`config.mk`:
```
export PLATFORM = asap7
export DESIGN_NAME = seq_detector_param
export DESIGN_NICKNAME = d
export VERILOG_FILES = /design/src/rtl/seq_det_pkg.sv /design/src/rtl/seq_det_hit_counter.sv /design/src/rtl/seq_detector_param.sv
export SDC_FILE = /design/constraint.sdc
export NUM_CORES = 1
export LEC_CHECK = 0
export ABC_AREA = 1
export BUFFER_PORTS_ARGS = -buffer_cell BUFx4_ASAP7_75t_R
export CORE_AREA = 0.5 0.5 4.6 4.8
export CORNER = BC
export DETAILED_ROUTE_END_ITERATION = 16
export DIE_AREA = 0 0 5.1 5.3
export MAX_ROUTING_LAYER = M5
export PLACE_DENSITY = 0.46
export SYNTH_ARGS = -nofsm -noshare
export SYNTH_HDL_FRONTEND = slang
export SYNTH_SLANG_ARGS = --single-unit
```
`constraint.sdc`:
```
# times in ps, capacitances in fF
create_clock -name clk_out -period 177 [get_ports clk_out]
set_input_delay 26.55 -clock clk_out [delete_from_list [all_inputs] [get_ports clk_out]]
set_output_delay 26.55 -clock clk_out [all_outputs]
set_load 5 [all_outputs]
```
`src/rtl/seq_det_pkg.sv`:
```
// ---------------------------------------------------------------------------
// seq_det_pkg
// Shared constants and elaboration-time helpers for seq_detector_param.
//   MAX_LEN      widest pattern supported (patterns are zero-extended to it)
//   state_width  width of the matched-prefix state, never less than 1 bit
//   pattern_bit  bit idx of a zero-extended pattern (idx 0 = LSB)
//   border_len   longest proper border (prefix that is also a suffix)
//   next_prefix  KMP fallback length after a mismatch at prefix length s
// Related macro: SEQ_DET_COUNT_EN (used by the top, not by this package).
// ---------------------------------------------------------------------------
package seq_det_pkg;

  localparam int MAX_LEN = 16;

  function automatic int state_width(input int len);
    int w;
    w = $clog2(len);
    return (w < 1) ? 1 : w;
  endfunction

  // Shift-based extraction keeps the index arithmetic in plain ints.
  function automatic logic pattern_bit(input logic [MAX_LEN-1:0] pattern, input int idx);
    logic [MAX_LEN-1:0] t;
    t = pattern >> idx;
    return t[0];
  endfunction

  // Bit i of the pattern in transmission order is pattern[len-1-i].
  function automatic int border_len(input logic [MAX_LEN-1:0] pattern, input int len);
    int  best;
    logic ok;
    best = 0;
    for (int k = 1; k < len; k++) begin
      ok = 1'b1;
      for (int i = 0; i < k; i++) begin
        if (pattern_bit(pattern, len-1-i) != pattern_bit(pattern, k-1-i)) ok = 1'b0;
      end
      if (ok) best = k;
    end
    return best;
  endfunction

  // The observed history is the first s pattern bits followed by b; find the
  // longest suffix of that history (length <= s) that is a pattern prefix.
  function automatic int next_prefix(input logic [MAX_LEN-1:0] pattern, input int len,
                                     input int s, input logic b);
    int   best;
    int   j;
    logic ok;
    logic hb;
    best = 0;
    for (int k = 1; k <= s; k++) begin
      ok = 1'b1;
      for (int i = 0; i < k; i++) begin
        j  = s + 1 - k + i;
        hb = (j < s) ? pattern_bit(pattern, len-1-j) : b;
        if (hb != pattern_bit(pattern, len-1-i)) ok = 1'b0;
      end
      if (ok) best = k;
    end
    return best;
  endfunction

endpackage

```
`src/rtl/seq_det_hit_counter.sv`:
```
// ---------------------------------------------------------------------------
// seq_det_hit_counter
// Saturating match counter for seq_detector_param (only instantiated when
// SEQ_DET_COUNT_EN is defined).
//   clk_out  in   clock
//   rst      in   asynchronous active-high reset
//   clr      in   synchronous clear (wins over inc)
//   inc      in   add one this edge unless already at all-ones
//   cnt      out  CNT_W-bit count
// ---------------------------------------------------------------------------
module seq_det_hit_counter #(
  parameter int CNT_W = 8
) (
  input  logic             clk_out,
  input  logic             rst,
  input  logic             clr,
  input  logic             inc,
  output logic [CNT_W-1:0] cnt
);

  logic [CNT_W-1:0] cnt_q;
  logic [CNT_W-1:0] cnt_d;

  always_comb begin
    cnt_d = cnt_q;
    if (clr) begin
      cnt_d = '0;
    end else if (inc && (cnt_q != '1)) begin
      cnt_d = cnt_q + CNT_W'(1);
    end
  end

  always_ff @(posedge clk_out or posedge rst) begin
    if (rst) cnt_q <= '0;
    else     cnt_q <= cnt_d;
  end

  assign cnt = cnt_q;

endmodule

```
`src/rtl/seq_detector_param.sv`:
```
// ---------------------------------------------------------------------------
// seq_detector_param
// Parametrised serial pattern detector (KMP prefix automaton), MSB first.
//   clk_out   in   clock (divided clock domain)
//   rst       in   asynchronous active-high reset
//   clr       in   synchronous clear of state, det and counter
//   en        in   sample strobe; inp consumed only when en=1
//   inp       in   serial data bit
//   ovl_mode  in   1 = overlapping matches, 0 = non-overlapping
//   det       out  registered one-cycle match pulse
//   state     out  matched-prefix length 0..LEN-1
//   hit_cnt   out  saturating match count (only with SEQ_DET_COUNT_EN)
// Optional feature macro: SEQ_DET_COUNT_EN.
// ---------------------------------------------------------------------------
module seq_detector_param
  import seq_det_pkg::*;
#(
  parameter int             LEN     = 4,
  parameter logic [LEN-1:0] PATTERN = 4'b0011,
  parameter int             CNT_W   = 8,
  localparam int            SW      = state_width(LEN)
) (
  input  logic             clk_out,
  input  logic             rst,
  input  logic             clr,
  input  logic             en,
  input  logic             inp,
  input  logic             ovl_mode,
  output logic             det,
  output logic [SW-1:0]    state
`ifdef SEQ_DET_COUNT_EN
  ,
  output logic [CNT_W-1:0] hit_cnt
`endif
);

  localparam int                 SLOTS   = 2 ** SW;
  localparam logic [MAX_LEN-1:0] PAT_EXT = MAX_LEN'(PATTERN);
  localparam int                 BORDER  = border_len(PAT_EXT, LEN);

  if ((LEN < 2) || (LEN > MAX_LEN) || (CNT_W < 1)) begin : g_bad_cfg
    $error("seq_detector_param: LEN must be 2..16 and CNT_W at least 1");
  end

  // Tables are sized to the full state encoding so state_q indexes them
  // directly; slots beyond LEN-1 are unreachable and left at zero.
  logic          exp_bit [SLOTS];
  logic [SW-1:0] fb_tab  [2*SLOTS];

  for (genvar g = 0; g < SLOTS; g++) begin : g_tab
    localparam logic EB  = (g < LEN) ? pattern_bit(PAT_EXT, LEN-1-g) : 1'b0;
    localparam int   FB0 = (g < LEN) ? next_prefix(PAT_EXT, LEN, g, 1'b0) : 0;
    localparam int   FB1 = (g < LEN) ? next_prefix(PAT_EXT, LEN, g, 1'b1) : 0;
    assign exp_bit[g]       = EB;
    assign fb_tab[2*g]      = SW'(FB0);
    assign fb_tab[2*g + 1]  = SW'(FB1);
  end

  logic [SW-1:0] state_q;
  logic [SW-1:0] state_d;
  logic          det_q;
  logic          det_d;

  // On a completed match the overlap mode picks between restarting from the
  // pattern border and restarting from scratch.
  always_comb begin
    state_d = state_q;
    det_d   = 1'b0;
    if (clr) begin
      state_d = '0;
    end else if (en) begin
      if (inp == exp_bit[state_q]) begin
        if (state_q == SW'(LEN-1)) begin
          det_d   = 1'b1;
          state_d = ovl_mode ? SW'(BORDER) : '0;
        end else begin
          state_d = state_q + SW'(1);
        end
      end else begin
        state_d = fb_tab[{state_q, inp}];
      end
    end
  end

  always_ff @(posedge clk_out or posedge rst) begin
    if (rst) begin
      state_q <= '0;
      det_q   <= 1'b0;
    end else begin
      state_q <= state_d;
      det_q   <= det_d;
    end
  end

  assign state = state_q;
  assign det   = det_q;

`ifdef SEQ_DET_COUNT_EN
  seq_det_hit_counter #(
    .CNT_W (CNT_W)
  ) u_hit_counter (
    .clk_out (clk_out),
    .rst     (rst),
    .clr     (clr),
    .inc     (det_d),
    .cnt     (hit_cnt)
  );
`endif

endmodule

```
## Word level (Yosys, flattened, before mapping)

Memory sizes are Yosys's and may differ from the RTL's.
Cells that the tools add are included.

- Add/subtract/negate cells: 1
- $lt $le $gt $ge: 2
- Eq/ne operators: 2
- Muxes and demuxes: 13
- Bitwise gates (word level): 2
- Reductions and logical operators: 1

Operators with widths:

| kind | number |
|---|---|
| two-way mux 2 bit | 6 |
| two-way mux 1 bit | 6 |
| greater-or-equal comparator 4 bit, second input constant | 1 |
| inverter 3 -> 4 bit | 1 |
| greater-or-equal comparator 3 bit, second input constant | 1 |
| inverter 2 -> 3 bit | 1 |
| adder 2 x 1 -> 2 bit, second input constant | 1 |
| binary-select mux 1 bit (select 2 bit) | 1 |
| equality test 2 bit, second input constant | 1 |
| nonzero test 2 bit | 1 |
| equality test 1 bit | 1 |

- Flip-flop bits (word level): 3
- Bits in read-only memories: 16
- Output and inout port bits: 3
- Word-level logic and storage cells: 24
- Memories: 1

Memories:

| name | words | width | rd ports | clocked after Yosys merged registers in | wr ports | line | source |
|---|---|---|---|---|---|---|---|
| (name not given) | 8 | 2 | 1 | 0 | 0 | seq_detector_param.sv:80 | `state_d = fb_tab[{state_q, inp}];` |

## Logic depth before layout (Yosys ltp)

Gate-level depths: netlist of the first run.

- Depth in word-level cells: 8
- Gate-level depth with buffers: 4
- Gate-level depth less buffers: 4

## Least setup slack after synthesis of the first run

OpenSTA, ideal clock, no wires.

- Kind: reg-to-reg
- From: register state_q[0] (netlist: state[0])
- To: register state_q[0] (netlist: state[0])
- Arrival time: 91.2 ps
- Required time: 162.1 ps
- Slack: 71.0 ps
- Stages on the path, launching flop included: 5
- Path buffers: 0
- Path through: DFFASRHQNx1 -> INVx3 -> NAND2x1 -> OAI21x1 -> NOR2x1

- Longest elaborated chain between the ends: 8
- Elaborated cells on any way between the ends: 15

RTL lines:

| element | line | source |
|---|---|---|
| from (decl) | seq_detector_param.sv:59 | `logic [SW-1:0] state_q;` |
| from (signal assigned) | seq_detector_param.sv:90 | `state_q <= state_d;` |
| branches (longest 5 deep; another with memory (8 x 2 bit)) | - |  |
| two-way mux 2 bit (*) | seq_detector_param.sv:72 | `if (inp == exp_bit[state_q]) begin` |
| two-way mux 2 bit (*) | seq_detector_param.sv:71 | `end else if (en) begin` |
| two-way mux 2 bit (*) | seq_detector_param.sv:69 | `if (clr) begin` |

Mark *: on every way between the ends. The select of a mux whose other input is x is not followed.
A chain may end at the register's enable or synchronous reset.

## Final worst setup path of the first run

- From: register state_q[1] (netlist: state[1])
- To: output state[1]

RTL lines:

| element | line | source |
|---|---|---|
| to (decl) | seq_detector_param.sv:30 | `output logic [SW-1:0] state` |

No word-level cell between the ends.

==> results.cfg, run 1 <==
[setup_path]
worstPathRequired_ps = 150
worst-setup-path-type = register to output port
cp.arrival_ps = 122
crit_path_top_delay_cell = DFFASRHQNx1_ASAP7_75t_R
reg2reg_slack_ps = 58
endpoint_kind = output port
timing.critical_path.cells = INVx3 -> BUFx4
cp-start-kind = register
worst_r2r_path_depth = 3
timing.critical_path.slowest_cell_delay_ps = 62
critical_path_peak_fanout = 6

[clocking]
cts_tree = built
cts_post_setup_buffers_inserted = 0
clk_path_buf_depth = 2
worstSkewPairLatency_ps = 25
clkSlewWorstSetupHoldPaths_ps = 7
cts_htree_levels = 1
clockRootBuffer = BUFx2_ASAP7_75t_R
cts_repair_resize_count = 0
cts-buffers-inserted = 3
clock_sink_count = 3
cts_hold_repair.buffers = 0

[finish]
register_area_sq_um = 1.14
fill_cells = 82
area_of_the_multi_input_gates_sq_um = 1.37
most_common_cell_after_layout_fill_and_taps_aside = BUFx4_ASAP7_75t_R
layout.cells.most_common_list = BUFx4_ASAP7_75t_R (7), INVx1_ASAP7_75t_R (4), BUFx2_ASAP7_75t_R (4)
design_area_sq_um = 4.84
antennaDiodeCount = 0
area_growth_from_synthesis_to_final_layout_pct = 60.4
num-nets-final = 43
drive_above_1_share = 0.389

[timing]
period_needed_ps = 148
setup_repair_after_global_routing_missed_its_margin = no
maxSlewHeadroom = 0.813
fmaxAchievable_ghz = 6.74
layout_worst_path_cycle_share = 0.839
setup-tns-final_ps = 0
finalMaxSlewViolations = 0
final_setup_violations = 0
postLayoutSetupSlackWorst_ps = 28.6
final.setup_skew_ps = 0.361
worst_slew_pin_slew_ps = 59.7
final-hold-violation-count = 0

[pwr]
p_leak_nw = 2.05
pwr_density_cell_mw_per_mm2 = 16500
vdd_ir_drop_max_mv = 2.32
design_power_total_uw = 79.9

[logic_synthesis]
syn_inst = 24
synth-compound-area-share = 0.188
largest_family_of_logic_cells_by_synthesized_area = simple AND/OR/NAND/NOR gates
post_synth_fa_ha_maj_area_fraction = 0
mean_area_per_synthesized_cell_sq_um = 0.126
synth-warning-count = 1
synth-seq-area-share = 0.377
yosys.cell_types.count = 13
synth_area_sq_um = 3.02
synthSimpleGateAreaFrac = 0.208
yosys_register_bits = 3
synth_xor_area_frac = 0.0580

[route]
drtPass1Iterations = 2
m2_length_microns = 15
m3_wirelength_microns = 23
count_of_vias_placed_by_the_detailed_router = 211
ant_nets = 0
drt_wl_total_microns = 46
detail_route.drc_violations = 0
post_drt_wl_per_cell_microns = 0.697
avgViaCountPerCell = 3.20
drt-initial-drc-count = 1
total_m4_wirelength_after_detailed_routing_microns = 4

[min_path]
class_of_the_tightest_hold_or_removal_check = primary input to async pin

[die]
initial_utilization = 0.184
core_sq_um = 16.4
die_height_microns = 5.30
die_area_sq_um = 27.0
ioPinCount = 9
dieWidth_microns = 5.10
rows = 15

[placed_design]
postPlaceCellArea_sq_um = 4.55
portBuffers = 7
globalplace.congestion = 0.489
dp_hpwl_microns = 43.1
pre_cts_slack_ps = 54.5

[grt]
track_usage = 0.0374
grt_overflow_total = 0
grt_start_max_net_pins = 7
grt_pass1_wl_microns = 90
via_count_of_the_first_global_routing_pass = 241

[run_status]
run_status = complete, no violations

[flow_run]
cap_viol_max_count = 0
==> synth_stat cells <==
cell type | count | area [sq um]
AOI21x1_ASAP7_75t_R | 2 | 0.233
BUFx6f_ASAP7_75t_R | 1 | 0.146
TIEHIx1_ASAP7_75t_R | 1 | 0.0437
INVx3_ASAP7_75t_R | 2 | 0.146
OAI21x1_ASAP7_75t_R | 2 | 0.233
NAND2x1_ASAP7_75t_R | 2 | 0.175
NOR2x1_ASAP7_75t_R | 3 | 0.262
XOR2x1_ASAP7_75t_R | 1 | 0.175
AND4x1_ASAP7_75t_R | 1 | 0.102
DFFASRHQNx1_ASAP7_75t_R | 3 | 1.14
OR3x1_ASAP7_75t_R | 1 | 0.0875
OA21x2_ASAP7_75t_R | 1 | 0.102
INVx1_ASAP7_75t_R | 4 | 0.175
==> metrics by stage <==
step / hold slack, ps / std cells / utilization
2_1_floorplan: 17.3 / 26 / -
3_3_place_gp: 37.3 / 62 / 0.277
3_5_place_dp: 37.8 / 62 / 0.277
4_1_cts: 7.53 / 66 / 0.295
5_1_grt: 7.40 / 66 / 0.295
6_report: 7.52 / 66 / 0.295
==> flip-flops by register name, summed over array words and instances (netlist names) <==
signal	count
state	2
det	1
==> path summary, 6_finish.rpt <==
kind	endpoint	from
worst max-delay path	state[1]	state[1]
worst min-delay path	det	rst
worst max register to register	state[0]	state[1]
worst min register to register	state[1]	state[0]
max in group asynchronous	state[1]	rst
min in group clk_out	det	inp
==> power breakdown <==
group	switching, mW	internal (mW)	leakage (nW)
sequential	0.00207	0.0172	0.310
clock	0.0127	0.0294	0.174
combinational	0.0102	0.00836	1.56
==> per-layer routing <==
layer	vias up	part of all wire	GRT usage
M5	0	0.043	0.0133
M6	0	0	-
M3	13	0.50	0.0526
M2	102	0.33	0.0521
M1	91	-	-
M4	5	0.087	0.0248
M7	-	0	-
==> layout make-up <==
| cell class | count | area share |
|---|---|---|
| multi-input combinational | 13 | 0.283 |
| sequential | 3 | 0.235 |
| tap | 30 | 0.181 |
| timing repair buffer | 7 | 0.148 |
| inverter | 6 | 0.0663 |
| clock buffer | 4 | 0.0602 |
| tie | 3 | 0.0271 |
==> critical path: cells and delay by family, from the launching register on <==
| family | cells | cell delay, ps |
|---|---|---|
| DFF | 1 | 62 |
| buffers and inverters | 2 | 33 |
==> logic make-up (layout without fill, tap and decap cells) <==
| group | Yosys count | after routing |
|---|---|---|
| flip-flops | 3 | 3 |
| other | 1 | 3 |
| buffers and inverters | 7 | 17 |
| AO/OA/AOI/OAI | 5 | 5 |
| XOR/XNOR | 1 | 1 |
| AND/OR/NAND/NOR | 7 | 7 |
Note: power is estimated with default switching activity, not from simulation.
==> run 2: changes to the inputs <==
Settings changed: ABC_AREA 1 to 0, PLACE_DENSITY 0.46 to 0.44.
Clock period 177 ps to 130 ps, I/O delays scaled along.
==> run 2 against run 1 <==
  * Die area did not move
  * Critical endpoint is now state[0]
  * Register-to-register slack worse by 57 ps
  * Largest cell class is now flip-flops and latches
  * Largest power group unchanged
  * Clock power up 41%
  * Wire length rose by 13%
==> results.cfg, run 2 <==
[run_status]
run_status = complete, no violations

[route]
post_drt_wl_per_cell_microns = 0.765
drt_wl_total_microns = 52
detail_route.drc_violations = 0
avgViaCountPerCell = 3.40
drtPass1Iterations = 1
count_of_vias_placed_by_the_detailed_router = 231
ant_nets = 0
drt-initial-drc-count = 0

[logic_synthesis]
largest_family_of_logic_cells_by_synthesized_area = simple AND/OR/NAND/NOR gates
asyncSetResetFlopFracSynth = 1.00
synth_top_cells_by_area = DFFASRHQNx1_ASAP7_75t_R (44%), INVx1_ASAP7_75t_R (8.5%), OA31x2_ASAP7_75t_R (8.5%)
yosys_register_bits = 3
synth-warning-count = 1
synth-seq-area-share = 0.441
synth_common_cells = INVx1_ASAP7_75t_R (5), DFFASRHQNx1_ASAP7_75t_R (3), AND4x1_ASAP7_75t_R (2), NOR2x1_ASAP7_75t_R (2), OA21x2_ASAP7_75t_R (2)
synthSimpleGateAreaFrac = 0.226
synth-compound-area-share = 0.209
syn_inst = 20
mean_area_per_synthesized_cell_sq_um = 0.129
ys_dominant_reg_cell = DFFASRHQNx1_ASAP7_75t_R
netlist.area_leader.share = 0.441
synth_xor_area_frac = 0
synthDominantAreaCellType = DFFASRHQNx1_ASAP7_75t_R
post_synth_fa_ha_maj_area_fraction = 0
post-synth-top-count-cell = INVx1_ASAP7_75t_R
yosys.cell_types.count = 11
synth_area_sq_um = 2.58

[placed_design]
globalplace.congestion = 0.535
dp_hpwl_microns = 40.3
portBuffers = 7

[die]
die_area_sq_um = 27.0
initial_utilization = 0.157
core_sq_um = 16.4
ioPinCount = 9
rows = 15
die_height_microns = 5.30
dieWidth_microns = 5.10

[pwr]
design_power_total_uw = 106
pwr_density_cell_mw_per_mm2 = 21200
vdd_ir_drop_max_mv = 4.47
p_leak_nw = 2.42

[min_path]
class_of_the_tightest_hold_or_removal_check = primary input to async pin

[timing]
finalMaxSlewViolations = 0
setup_repair_after_global_routing_missed_its_margin = yes
maxSlewHeadroom = 0.921
layout_worst_path_cycle_share = 0.992
worst_slew_pin_slew_ps = 25.3
final.setup_skew_ps = 1.01
period_needed_ps = 129
final_setup_violations = 0
fmaxAchievable_ghz = 7.76
final-hold-violation-count = 0

[grt]
track_usage = 0.0416
via_count_of_the_first_global_routing_pass = 256
grt_pass1_wl_microns = 94
grt_overflow_total = 0
grt_start_max_net_pins = 7

[setup_path]
worstPathRequired_ps = 142
critical_path_peak_fanout = 4
cp.arrival_ps = 141
cp-start-kind = register
worst-setup-path-type = register to register
endpoint_kind = register

[finish]
largest_register_ffs = 2
most_common_cell_after_layout_fill_and_taps_aside = BUFx4_ASAP7_75t_R
layout.cells.most_common_list = BUFx4_ASAP7_75t_R (7), BUFx2_ASAP7_75t_R (5), INVx1_ASAP7_75t_R (4), BUFx3_ASAP7_75t_R (4)
post-route-util = 0.304
num-nets-final = 45
antennaDiodeCount = 0
area_growth_from_synthesis_to_final_layout_pct = 93.2
drive_above_1_share = 0.553
fill_cells = 94

[clocking]
clk_path_buf_depth = 2
clock_sink_count = 3
worstSkewPairLatency_ps = 25
cts_tree = built
cts-buffers-inserted = 3
cts_htree_levels = 1
clockRootBuffer = BUFx2_ASAP7_75t_R
clkSlewWorstSetupHoldPaths_ps = 8

[flow_run]
cap_viol_max_count = 0
run 2: layout make-up:
cell class / instances / area [sq um] / share of cell area
flip-flops and latches: 3 / 1.14 / 0.228
inverters: 6 / 0.292 / 0.0585
well taps: 30 / 0.875 / 0.175
multi-input cells: 10 / 1.12 / 0.225
clock buffers: 4 / 0.292 / 0.0585
tie cells: 3 / 0.131 / 0.0263
repair buffers: 12 / 1.14 / 0.228
run 2: power by group:
| part | switching (mW) | total, mW | internal, mW |
|---|---|---|---|
| sequential | 0.000972 | 0.0229 | 0.0219 |
| combinational | 0.0112 | 0.0236 | 0.0125 |
| clock | 0.0193 | 0.0594 | 0.0401 |
| total | 0.0314 | 0.106 | 0.0745 |
run 2: worst max-delay path: stages (launching register included):
cell	delay, ps
DFFASRHQNx1_ASAP7_75t_R	45
BUFx3_ASAP7_75t_R	19
AND3x1_ASAP7_75t_R	18
OA21x2_ASAP7_75t_R	16
OA31x2_ASAP7_75t_R	18
run 2: kinds of logic after synthesis:
kind of cell | count (synthesis)
AO/OA/AOI/OAI | 4
buffers and inverters | 6
flip-flops | 3
other | 1
AND/OR/NAND/NOR | 6
run 2: timing repair:
| item | CTS | global route |
|---|---|---|
| hold buffers | 1 | 0 |
| setup buffers | 2 | 2 |
| pin swaps | 0 | 0 |
| endpoints found under the setup margin | 2 | 3 |
| gates resized for setup | 0 | 1 |
| endpoints found under the hold margin | 3 | 0 |
run 2: through the flow:
stage          instances  TNS [ps]  hold slack [ps]  instance area, sq um  worst slack (ps)
3_5_place_dp          59         0             31.3                  4.26              6.63
3_3_place_gp          59         0             29.8                  4.26              7.57
2_1_floorplan         22         0             10.2                  2.67              1.99
5_1_grt               68     -2.20             10.2                  4.99             -2.20
6_report              68         0             11.6                  4.99              1.07
4_1_cts               66    -0.253             11.6                  4.80            -0.253
run 2: path summary, 6_finish.rpt:
path                             to  slack, ps     start  cells past startpoint
min in group clk_out       state[1]         17       clr                      3
min                        state[1]         12       rst                      3
max reg2reg                state[0]          1  state[0]                      4
min reg2reg                     det         55  state[1]                      2
max                        state[0]          1  state[0]                      4
max in group asynchronous       det        108       rst                      3
run 2: metal layers:
layer / GRT usage / vias up / routed length [microns]
M7: - / - / 0
M6: - / 0 / 0
M5: 0.0300 / 0 / 2
M4: 0.0106 / 3 / 4
M3: 0.0502 / 13 / 23
M2: 0.0703 / 117 / 22
M1: - / 98 / -
==> run 3: changes to the inputs <==
Settings changed: CTS_BUF_LIST set to BUFx16f_ASAP7_75t_R.
==> run 3 against run 2 <==
  * Critical path type unchanged
  * Highest routed layer unchanged
  * Via count shrank 3.9%
  * Largest cell class unchanged
  * Clock skew shrank 0.35 ps
  * Register-to-register slack is essentially flat
  * Clock-buffer cell count shrank 1
==> results.cfg, run 3 (synthesis gave the netlist of run 2 again) <==
[timing]
final.setup_skew_ps = 0.660
postLayoutSetupSlackWorst_ps = 1.23
setup-tns-final_ps = 0
finalMaxSlewViolations = 0
fmaxAchievable_ghz = 7.77
maxSlewHeadroom = 0.921
layout_worst_path_cycle_share = 0.991
setup_repair_after_global_routing_missed_its_margin = yes
final_setup_violations = 0
period_needed_ps = 129
final-hold-violation-count = 0
worst_slew_pin_slew_ps = 25.2

[run_status]
run_status = complete, no violations

[setup_path]
cp-start-kind = register
endpoint_kind = register
worst-setup-path-type = register to register
cp.arrival_ps = 141
critical_path_peak_fanout = 4
worstPathRequired_ps = 143

[die]
die_height_microns = 5.30
rows = 15
die_area_sq_um = 27.0
core_sq_um = 16.4
ioPinCount = 9
initial_utilization = 0.157
dieWidth_microns = 5.10

[clocking]
worstSkewPairLatency_ps = 26
clkSlewWorstSetupHoldPaths_ps = 5
cts_htree_levels = 1
clock_sink_count = 3
cts_tree = built
clockRootBuffer = BUFx16f_ASAP7_75t_R
clk_path_buf_depth = 2
cts-buffers-inserted = 3

[grt]
grt_start_max_net_pins = 7
track_usage = 0.0432
grt_overflow_total = 0
grt_pass1_wl_microns = 92
via_count_of_the_first_global_routing_pass = 247

[route]
count_of_vias_placed_by_the_detailed_router = 222
drt_wl_total_microns = 52
drtPass1Iterations = 1
drt-initial-drc-count = 0
ant_nets = 0
detail_route.drc_violations = 0
post_drt_wl_per_cell_microns = 0.776
avgViaCountPerCell = 3.31

[finish]
design_area_sq_um = 5.63
drive_above_1_share = 0.514
most_common_cell_after_layout_fill_and_taps_aside = BUFx4_ASAP7_75t_R
layout.cells.most_common_list = BUFx4_ASAP7_75t_R (7), INVx1_ASAP7_75t_R (5), BUFx3_ASAP7_75t_R (4)
antennaDiodeCount = 0
num-nets-final = 44
area_growth_from_synthesis_to_final_layout_pct = 118
largest_register_ffs = 2

[pwr]
p_leak_nw = 3.19
pwr_density_cell_mw_per_mm2 = 52400
vdd_ir_drop_max_mv = 14.7

[placed_design]
pre_cts_slack_ps = 6.63
dp_hpwl_microns = 40.3
globalplace.congestion = 0.535
portBuffers = 7
postPlaceCellArea_sq_um = 4.26

[min_path]
class_of_the_tightest_hold_or_removal_check = primary input to async pin

[flow_run]
cap_viol_max_count = 0
run 3: cell types whose count changed in the layout (fill, tap and decap cells not counted):
| cell | before | now |
|---|---|---|
| BUFx16f_ASAP7_75t_R | 0 | 3 |
| INVx1_ASAP7_75t_R | 4 | 5 |
| BUFx2_ASAP7_75t_R | 5 | 0 |
run 3: final timing paths:
path | start | end | slack [ps] | depth (start not counted)
worst min-delay path | rst | state[0] | 0.6 | 2
worst max register to register | state[0] | state[0] | 1 | 4
worst max-delay path | state[0] | state[0] | 1 | 4
worst min register to register | state[1] | det | 54 | 2
min in group clk_out | clr | state[1] | 17 | 3
max in group asynchronous | rst | state[1] | 121 | 2
run 3: report_power, final:
group	leakage, nW	switching [mW]	internal, mW
Clock	0.995	0.0381	0.211
Sequential	0.305	0.000976	0.0220
Combinational	1.89	0.0110	0.0120
Total	3.19	0.0501	0.245
run 3: what timing repair did:
action	CTS	global route
endpoints found under the setup margin	2	3
gates resized for setup	0	1
setup buffers	2	2
hold buffers	0	0
hold endpoints to repair	0	0
run 3: worst max-delay path, cell delays in order (launching register included):
cell and delay, ps:
DFFASRHQNx1_ASAP7_75t_R 44, BUFx3_ASAP7_75t_R 19, AND3x1_ASAP7_75t_R 18, OA21x2_ASAP7_75t_R 16, OA31x2_ASAP7_75t_R 18
run 3: stage by stage:
step	util	power, mW	hold WS [ps]	cells
after global routing	0.343	0.301	2.16	67
after floorplan	-	0.0336	10.2	22
after detailed placement	0.260	0.0422	31.3	59
after CTS	0.332	0.295	0.649	65
final	0.343	0.295	0.572	67
after global placement	0.260	0.0418	29.8	59
run 3: routing by layer:
layer / global-route usage / share of wire / wire, microns / vias to the layer above
M1: - / - / - / 96
M2: 0.0686 / 0.42 / 22 / 106
M3: 0.0477 / 0.42 / 22 / 14
M4: 0.0177 / 0.077 / 4 / 6
M5: 0.0349 / 0.058 / 3 / 0
M6: - / 0 / 0 / 0
M7: - / 0 / 0 / -
run 3: final cells by class:
class | count | area [sq um]
clock buffer | 3 | 0.962
clock inverter | 1 | 0.0437
fill | 88 | 10.8
inverter | 6 | 0.292
multi-input combinational | 10 | 1.12
sequential | 3 | 1.14
tap | 30 | 0.875
tie | 3 | 0.131
timing repair buffer | 11 | 1.06
